`src/rtl/saph_elastic_pipe.sv`:
```
// saph_elastic_pipe: elastic valid/ready stage with depth-entry circular skid storage.
// Ready and valid come from registered occupancy only, so no combinational path crosses the stage.
module saph_elastic_pipe #(
    parameter int width = 32,
    parameter int depth = 2
) (
    input  logic                       clk,
    input  logic                       rst,
    input  logic                       flush,
    input  logic                       in_valid,
    output logic                       in_ready,
    input  logic [width-1:0]           in_data,
    output logic                       out_valid,
    input  logic                       out_ready,
    output logic [width-1:0]           out_data,
    output logic [$clog2(depth+1)-1:0] count
);
    localparam int cw = $clog2(depth + 1);
    localparam int pw = $clog2(depth);
    localparam logic [cw-1:0] full = cw'(depth);
    localparam logic [pw-1:0] last = pw'(depth - 1);

    logic [width-1:0] mem [depth];
    logic [pw-1:0]    rptr, wptr;
    logic             push, pop;

    assign in_ready  = !rst && (count < full);
    assign out_valid = count != '0;
    assign out_data  = out_valid ? mem[rptr] : '0;
    assign push      = in_valid && in_ready;
    assign pop       = out_valid && out_ready;

    always_ff @(posedge clk) begin
        if (rst) begin
            count <= '0;
            rptr  <= '0;
            wptr  <= '0;
            for (int i = 0; i < depth; i++) mem[i] <= '0;
        end else if (flush) begin
            count <= '0;
            rptr  <= '0;
            wptr  <= '0;
        end else begin
            if (push) begin
                mem[wptr] <= in_data;
                wptr      <= (wptr == last) ? '0 : wptr + 1'b1;
            end
            if (pop) rptr <= (rptr == last) ? '0 : rptr + 1'b1;
            count <= count + cw'(push) - cw'(pop);
        end
    end

    a_no_overflow:  assert property (@(posedge clk) disable iff (rst) !(push && count == full));
    a_no_underflow: assert property (@(posedge clk) disable iff (rst) !(pop && count == '0));
    a_count_range:  assert property (@(posedge clk) disable iff (rst) count <= full);
endmodule

```
`config.mk`:
```
export PLATFORM = ihp-sg13g2
export DESIGN_NAME = saph_elastic_pipe
export DESIGN_NICKNAME = d
export VERILOG_FILES = /design/src/rtl/saph_elastic_pipe.sv
export SDC_FILE = /design/constraint.sdc
export NUM_CORES = 1
export LEC_CHECK = 0
export ABC_CLOCK_PERIOD_IN_PS = 1100
export BUFFER_PORTS_ARGS = -buffer_cell sg13g2_buf_2
export CAP_MARGIN = 10
export CORE_MARGIN = 20
export CORE_UTILIZATION = 30
export DETAILED_ROUTE_END_ITERATION = 16
export HOLD_SLACK_MARGIN = 0.03
export MAX_ROUTING_LAYER = Metal4
export SETUP_SLACK_MARGIN = 0.15
export SLEW_MARGIN = 0
export SYNTH_ARGS = -nofsm -noshare
export SYNTH_HDL_FRONTEND = slang
export SYNTH_SLANG_ARGS = --single-unit
```
`constraint.sdc`:
```
create_clock -name clk -period 1.1 [get_ports clk]
set_clock_uncertainty 0.1 [all_clocks]
set_input_delay 0.11 -clock clk [delete_from_list [all_inputs] [get_ports clk]]
set_output_delay 0.11 -clock clk [all_outputs]
set_load 0.1 [all_outputs]
```
==> flow_summary.json, run 1 <==
{
  "r2r_slack_ns": -0.09,
  "synth_seq_cells": 69,
  "fin_util_pct": 57.7,
  "clk_latency_ns": 0.29,
  "slew_violations": 0,
  "grtUsageTotal_pct": 7.95,
  "hold_viol": 0,
  "cts_root_buf": "buf_8",
  "path_class": "register to primary output",
  "syn_area_sq_um": 6410,
  "post-place-ws_ns": -0.0114,
  "synth_ff_type": "dfrbpq_1",
  "antennaDiodeCount": 0,
  "avgSynthCellArea_sq_um": 18.7,
  "crit_required_ns": 0.89,
  "fmax_mhz": 816,
  "ys_seq_area_share_pct": 52.8,
  "nets": 616,
  "failed_checks": "fanout limit, setup timing",
  "via_count": 2892,
  "outcome": "finished, violations left",
  "p_leak_nw": 691,
  "whs_path_depth": 4,
  "port_buffers": 72,
  "hold_end": "count[0]",
  "clk_path_buf_depth": 2,
  "dieHeight_microns": 186,
  "tightestPinTransition_ns": 0.200,
  "start_kind": "register",
  "gp_congestion": 0.620,
  "dieArea_sq_um": 34600,
  "taps": 0,
  "fin_crit_ns": 1.23,
  "maxSlewHeadroom_pct": 92.0,
  "synth_top_area_cell": "dfrbpq_1",
  "grt.overflow.total": 0,
  "numCtsBuffers": 17,
  "drt-wirelength-per-cell_microns": 24.2,
  "synth.top_cell.area_share_pct": 52.8,
  "h-tree-depth": 4,
  "rr_endpoint": "mem[0][8]",
  "cap_violations": 0,
  "holdCritPathClass": "input port to register",
  "crit_arrival_ns": 1.02,
  "critPathMostFrequentCell": "buf_16",
  "min_from": "flush",
  "die_x_microns": 186,
  "fin_crit_sh_pct": 111,
  "metal4_length_microns": 76,
  "wl_metal2_microns": 8510,
  "seqPwrFrac_pct": 47.9,
  "design.portCount": 73,
  "endpoint_kind": "primary output",
  "viasPerCell": 4.89,
  "power_switching_w": 0.00123,
  "finalSetupViolCount": 72,
  "r2r_cells": 6,
  "p_int_w": 0.00614,
  "final.setup.worst_slack_ns": -0.126,
  "yosys.cell_count.top_type": "dfrbpq_1",
  "ys_types": 20,
  "path_cells": "buf_8, buf_16, nand2b_1, a21oi_2, buf_16",
  "rsz0062_at_grt": "yes",
  "grt_pass1_vias": 3231,
  "drt_iter0_drc": 90,
  "synthTopCellsByArea": "dfrbpq_1 (53%), mux2_1 (18%), nor2b_1 (9.5%)",
  "critPathMaxFanout": 8,
  "fp.coreArea_sq_um": 20400,
  "antenna_found_initial": 0,
  "drv_fanout": 1,
  "firstDrtPassIters": 4,
  "ys_warn_count": 1,
  "start_util_pct": 31.4,
  "ant_nets": 0,
  "r2r_start": "count[1]",
  "crit_path_max_incr_delay_ns": 0.20,
  "cts.sinks": 69,
  "netlist_instances": 342,
  "wl_microns": 14300,
  "synth_commonest_cells": "dfrbpq_1 (69), nor2b_1 (67), mux2_1 (65)",
  "powerDensity_nw_per_um2": 626,
  "wl_metal3_microns": 5720,
  "grt_pass1_wl_microns": 22000,
  "drc_errors": 0,
  "swShare_pct": 16.7,
  "grt_start_max_net_pins": 17,
  "area_delta_synth_final_pct": 83.8,
  "post-dp-hpwl_microns": 9810,
  "total_power_w": 0.00737,
  "cts.reportedPaths.clkPinSlew_ns": 0.03,
  "cts_tree": "done",
  "power_frac_clock_pct": 43.0,
  "peakVddDrop_mv": 6.02,
  "timing.hold.ws_ns": 0.0589,
  "p_comb_share_pct": 9.1,
  "num_rows": 37,
  "cp_slowest_cell": "dfrbpq_2",
  "final_layout_size_suffix_gt1_share_pct": 31.6
}
==> per-layer routing <==
| layer | GRT usage (%) | vias up | part of all wire (%) |
|---|---|---|---|
| Metal1 | - | 1609 | - |
| Metal2 | 15.3 | 1273 | 59 |
| Metal3 | 8.42 | 10 | 40 |
| Metal4 | 0 | 0 | 0.53 |
| Metal5 | - | - | 0 |
==> critical path, delay by kind of cell (launching register included) <==
kind	cells	cell delay, ns
buffers and inverters	3	0.30
flip-flops	1	0.20
AO/OA/AOI/OAI	1	0.12
AND/OR/NAND/NOR	1	0.09
==> power groups by stage <==
stage / combinational (W) / sequential, W / clock (W)
after global placement: 0.000490 / 0.00356 / 0
after CTS: 0.000618 / 0.00353 / 0.00323
final: 0.000668 / 0.00353 / 0.00317
after detailed placement: 0.000495 / 0.00356 / 0
after global routing: 0.000711 / 0.00354 / 0.00336
after floorplan: 0.000296 / 0.00356 / 0
==> area by class of cell <==
class,instances,area (sq um)
Fill cell,1013,8630
Clock buffer,21,778
Multi-Input combinational cell,246,3010
Timing Repair Buffer,175,4010
Sequential cell,69,3390
Inverter,1,34.5
Tie cell,69,501
Clock inverter,11,59.9
==> cell usage in the layout (no fill, tap or decap), types with 2 or more instances in the layout <==
| master | Yosys | layout |
|---|---|---|
| tiehi | 1 | 69 |
| nand2_2 | 0 | 10 |
| nor2_2 | 0 | 2 |
| dfrbpq_2 | 0 | 3 |
| nand2_1 | 32 | 22 |
| buf_16 | 0 | 68 |
| nor2_1 | 7 | 5 |
| nand2b_1 | 34 | 33 |
| dfrbpq_1 | 69 | 66 |
| buf_2 | 3 | 41 |
| buf_4 | 1 | 2 |
| o21ai_1 | 2 | 2 |
| dlygate4sd3_1 | 0 | 34 |
| a21oi_2 | 0 | 33 |
| mux2_1 | 65 | 65 |
| nor2b_1 | 67 | 65 |
| buf_1 | 18 | 28 |
| inv_1 | 1 | 11 |
| nor2b_2 | 0 | 2 |
| buf_8 | 3 | 23 |
==> state kept, by name, indices dropped and copies added, names as in the netlist, named ones only <==
| name | cells |
|---|---|
| wptr | 1 |
| count | 2 |
| rptr | 1 |
| mem | 64 |
==> timing repair <==
item | 4_1_cts | 5_1_grt
pin swaps | 33 | 15
hold buffers | 34 | 0
hold endpoints to repair | 66 | 0
resized for setup | 53 | 26
endpoints found under the setup margin | 99 | 104
setup buffers | 21 | 6
==> per-stage QoR <==
step	cells	instance area (sq um)	TNS (ns)
final	592	11800	-6.11
after global routing	592	11800	-9.99
after CTS	586	11400	-4.97
after detailed placement	499	9330	-0.0414
after global placement	499	9330	-0.0921
after floorplan	410	7190	-6.91
==> worst max path at each step <==
stage	startpoint	endpoint
after floorplan	count[1]	mem[0][0]
after global placement	in_valid	mem[1][19]
after detailed placement	in_valid	mem[1][28]
after CTS	register	out_data[21]
after global routing	register	out_data[10]
final	register	out_data[8]
==> cell families (layout without fill, tap and decap cells) <==
kind of cell	after synthesis	count (layout)	share of synthesized area (%)
XOR/XNOR	2	2	0.453
AND/OR/NAND/NOR	143	143	19.3
flip-flops	69	69	52.8
buffers and inverters	26	208	3.88
other	1	69	0.113
AO/OA/AOI/OAI	36	36	5.13
multiplexers	65	65	18.4
No activity file was read; power rests on OpenSTA's default activity.
==> run 2, diff against run 1 <==
==> constraint.sdc (replaced) <==
create_clock -name clk -period 1.1 [get_ports clk]
set_clock_uncertainty 0.1 [all_clocks]
set_input_delay 0 -clock clk [delete_from_list [all_inputs] [get_ports clk]]
set_output_delay 0 -clock clk [all_outputs]
set_load 0.1 [all_outputs]
==> flow_summary.json, run 2 (same netlist as run 1, synthesis figures left out) <==
{
  "outcome": "finished, violations left",
  "failed_checks": "fanout limit, setup timing",
  "slew_violations": 0,
  "seqCellArea_sq_um": 3390,
  "fin_crit_ns": 1.16,
  "endpoint_kind": "register",
  "taps": 0,
  "reg_top3": "mem x64, count x2",
  "timing.hold.ws_ns": 0.0342,
  "peakVddDrop_mv": 6.74,
  "drt_iter0_drc": 93,
  "path_class": "register to register",
  "port_buffers": 72,
  "drt-wirelength-per-cell_microns": 23.7,
  "ant_nets": 0,
  "clk_path_buf_depth": 2,
  "via_count": 2860,
  "final_area_sq_um": 11500,
  "start_kind": "register",
  "path_buf_inv": 6,
  "maxSlewHeadroom_pct": 91.4,
  "num_rows": 37,
  "grt_pass1_vias": 3198,
  "final.setup.worst_slack_ns": -0.0571,
  "top_register": "mem",
  "fin_util_pct": 56.3,
  "design.portCount": 73,
  "tightestPinTransition_ns": 0.214,
  "rsz0062_at_grt": "yes",
  "postPlaceCellArea_sq_um": 9140,
  "cts_root_buf": "buf_8",
  "fin_crit_sh_pct": 105,
  "drv_fanout": 1,
  "dieArea_sq_um": 34600,
  "start_util_pct": 31.4,
  "cap_violations": 0,
  "n_fill_cell": 1000,
  "fin_tns_setup_ns": -1.25,
  "grt.overflow.total": 0,
  "numCtsBuffers": 17,
  "crit_required_ns": 1.16,
  "gp_congestion": 0.608,
  "layout_commonest_cell": "tiehi",
  "largest_reg_flops": 64,
  "critPathMaxFanout": 3,
  "critPathMostFrequentCell": "buf_1",
  "h-tree-depth": 4,
  "cts.reportedPaths.clkPinSlew_ns": 0.03,
  "area_delta_synth_final_pct": 79.5,
  "cts.hold.buffers_added": 36,
  "antennaDiodeCount": 0,
  "holdCritPathClass": "input port to register",
  "dieHeight_microns": 186,
  "final_layout_size_suffix_gt1_share_pct": 30.3,
  "crit_path_max_incr_delay_ns": 0.20,
  "cp_slowest_cell": "dfrbpq_2",
  "clk_latency_ns": 0.29,
  "multi_input_area_sq_um": 2980,
  "nets": 613,
  "finalSetupViolCount": 58,
  "viasPerCell": 4.89,
  "fp.coreArea_sq_um": 20400,
  "p_leak_nw": 707,
  "post-place-ws_ns": -0.00789,
  "powerDensity_nw_per_um2": 635,
  "layout_common_cells": "tiehi (69), dfrbpq_1 (66), nor2b_1 (65), mux2_1 (65), buf_16 (64)",
  "die_x_microns": 186,
  "fmax_mhz": 864,
  "hold_viol": 0,
  "grt_pass1_wl_microns": 21400,
  "drc_errors": 0,
  "grtUsageTotal_pct": 7.66,
  "cts_tree": "done",
  "firstDrtPassIters": 4,
  "antenna_found_initial": 0,
  "grt_start_max_net_pins": 17,
  "path_cells": "nand2b_2, buf_2, buf_1, buf_1, buf_1, buf_1, buf_1, mux2_1, a21oi_2",
  "post-dp-hpwl_microns": 9980,
  "crit_arrival_ns": 1.22,
  "wl_microns": 13900,
  "cts.sinks": 69,
  "critPathTopFamily": "buffers and inverters"
}
==> run 2: cell count changes in the layout (fill, tap and decap cells not counted), sizes merged <==
cell / change
buf: -9
dlygate4sd3: +2
==> run 2: path summary, 6_finish.rpt <==
check / end / depth (start not counted) / startpoint / slack, ns
worst max-delay path: count[0] / 9 / count[1] / -0.06
worst min-delay path: count[0] / 4 / rst / 0.03
worst max register to register: count[0] / 9 / count[1] / -0.06
worst min register to register: rptr / 2 / rptr / 0.27
==> run 2: report_power, final <==
| part | internal (W) | switching, W |
|---|---|---|
| registers | 0.00350 | 0.0000272 |
| clock network | 0.00220 | 0.000912 |
| logic | 0.000384 | 0.000273 |
| total | 0.00609 | 0.00121 |
==> run 2: worst reg2reg max path, stage delays in order, from the launching register on <==
cell	delay, ns
dfrbpq_2	0.20
nand2b_2	0.12
buf_2	0.08
buf_1	0.06
buf_1	0.07
buf_1	0.08
buf_1	0.07
buf_1	0.07
mux2_1	0.12
a21oi_2	0.06
==> run 2: metrics by stage <==
stage          power (W)  instances
2_1_floorplan    0.00384        410
3_3_place_gp     0.00402        502
5_1_grt          0.00752        585
4_1_cts          0.00734        582
6_report         0.00730        585
3_5_place_dp     0.00403        502
==> run 2: routing by layer <==
layer	global-route usage (%)	wire length [microns]	vias up
Metal5	-	0	-
Metal4	0.170	212	0
Metal3	8.13	5590	24
Metal2	14.5	8090	1242
Metal1	-	-	1594
==> run 2: final cells by class <==
cell class              instances  share of cell area, %
clock buffers                  17                   6.52
clock inverters                11                  0.521
inverters                       1                 0.0631
multi-input cells             246                   25.9
flip-flops and latches         69                   29.4
tie cells                      69                   4.35
repair buffers                172                   33.2
==> run 2: timing repair <==
action	4_1_cts	5_1_grt
gates resized for setup	68	15
setup buffers	16	3
hold endpoints to repair	69	1
setup endpoints to repair	95	102
pin swaps	29	6
==> run 3, diff against run 2 <==
CELL_PAD_IN_SITES_DETAIL_PLACEMENT = 0   (was not set)
CELL_PAD_IN_SITES_GLOBAL_PLACEMENT = 2   (was not set)
PLACE_DENSITY_LB_ADDON = 0.1   (was not set)
==> flow_summary.json, run 3 (same netlist as run 1, synthesis figures left out) <==
{
  "hold_viol": 5,
  "drt_iter0_drc": 81,
  "grt_pass1_wl_microns": 21200,
  "cap_violations": 0,
  "design.portCount": 73,
  "seqCellArea_sq_um": 3390,
  "post-dp-hpwl_microns": 10100,
  "area_delta_synth_final_pct": 81.3,
  "dieHeight_microns": 186,
  "powerDensity_nw_per_um2": 628,
  "total_power_w": 0.00730,
  "grtUsageTotal_pct": 7.67,
  "failed_checks": "hold timing, fanout limit, setup timing",
  "h-tree-depth": 4,
  "num_rows": 37,
  "r2r_start": "count[1]",
  "final.setup.worst_slack_ns": -0.0319,
  "holdCritPathClass": "input port to register",
  "rsz0062_at_grt": "yes",
  "critPathMaxFanout": 5,
  "via_count": 2801,
  "fmax_mhz": 883,
  "drc_errors": 0,
  "whs_path_depth": 4,
  "dieArea_sq_um": 34600,
  "cts.hold.buffers_added": 37,
  "grt_start_max_net_pins": 17,
  "reg_top3": "mem x64, count x2",
  "slew_violations": 0,
  "peakVddDrop_mv": 14.5,
  "gp_congestion": 0.614,
  "crit_required_ns": 1.00,
  "cp_slowest_cell": "dfrbpq_2",
  "start_util_pct": 31.4,
  "post-place-ws_ns": 0.0434,
  "clk_path_buf_depth": 2,
  "largest_reg_flops": 64,
  "fin_crit_ns": 1.13,
  "drv_fanout": 1,
  "cts_root_buf": "buf_8",
  "fin_util_pct": 56.9,
  "endpoint_kind": "primary output",
  "taps": 0,
  "nets": 617,
  "crit_path_max_incr_delay_ns": 0.20,
  "r2r_slack_ns": -0.02,
  "path_cells": "buf_8, nor2_2, buf_8, buf_8, a21oi_2, buf_16",
  "hold_end": "count[0]",
  "top_register": "mem",
  "p_leak_nw": 691,
  "layout_common_cells": "tiehi (69), buf_16 (66), dfrbpq_1 (66)",
  "drt-wirelength-per-cell_microns": 23.0,
  "numCtsBuffers": 17,
  "crit_arrival_ns": 1.03,
  "multi_input_area_sq_um": 2960,
  "wl_microns": 13500,
  "critPathMostFrequentCell": "buf_8",
  "maxSlewHeadroom_pct": 91.4,
  "timing.hold.ws_ns": -0.0412,
  "cts_tree": "done",
  "finalSetupViolCount": 47,
  "cts.sinks": 69,
  "firstDrtPassIters": 4,
  "rr_endpoint": "count[0]",
  "ant_nets": 0,
  "start_kind": "register",
  "port_buffers": 72,
  "clk_latency_ns": 0.30,
  "grt_pass1_vias": 3154,
  "die_x_microns": 186,
  "r2r_cells": 9,
  "path_class": "register to primary output",
  "antenna_found_initial": 0,
  "antennaDiodeCount": 0,
  "viasPerCell": 4.76,
  "cts.reportedPaths.clkPinSlew_ns": 0.03,
  "tightestPinTransition_ns": 0.216,
  "fin_crit_sh_pct": 103,
  "final_layout_size_suffix_gt1_share_pct": 29.2,
  "layout_commonest_cell": "tiehi",
  "outcome": "finished, violations left",
  "grt.overflow.total": 0,
  "min_from": "flush",
  "fp.coreArea_sq_um": 20400,
  "n_fill_cell": 1053
}
[run 3: how the worst max path moves through the flow]
stage	start	to	slack, ns	cells after the start
after floorplan	count[1]	mem[0][0]	-0.11	4
final	count[1]	out_data[26]	-0.03	6
after detailed placement	count[1]	mem[0][25]	0.04	5
after CTS	count[1]	out_data[15]	-0.05	6
after global placement	count[1]	mem[1][30]	0.07	5
after global routing	count[1]	out_data[25]	-0.12	6
[run 3: power breakdown]
part	internal (W)	switching, W	total (W)
clock network	0.00220	0.000923	0.00313
registers	0.00350	0.0000254	0.00353
logic	0.000376	0.000266	0.000642
[run 3: timing repair]
action,4_1_cts,5_1_grt
hold endpoints to repair,69,5
setup endpoints to repair,95,101
pin swaps,27,5
gates resized for setup,53,18
setup buffers,16,9
[run 3: stage by stage]
stage	hold WS [ns]	TNS, ns	cell area, sq um	cells
floorplan	0.0284	-5.60	7120	410
global placement	0.102	0	9230	499
detailed placement	0.0992	0	9230	499
CTS	-0.0557	-1.36	11300	580
global route	-0.0368	-5.41	11600	589
finish	-0.0412	-0.756	11600	589
[run 3: final cells by class]
class	count	area share, %
Clock buffer	17	6.45
Clock inverter	11	0.515
Inverter	1	0.0625
Multi-Input combinational cell	246	25.5
Sequential cell	69	29.1
Tie cell	69	4.31
Timing Repair Buffer	176	34.0
[run 3: critical path, delay by kind of cell (launching register included)]
family / cells / cell delay, ns
flops: 1 / 0.20
simple gates: 1 / 0.05
buf+inv: 4 / 0.38
compound gates: 1 / 0.11
[run 3: metal layers]
metal / GRT usage [%] / vias to the layer above / part of all wire, % / wire [microns]
Metal5: - / - / 0 / 0
Metal4: 0 / 0 / 0.41 / 55
Metal3: 8.93 / 5 / 44 / 5990
Metal2: 13.7 / 1193 / 55 / 7500
Metal1: - / 1603 / - / -
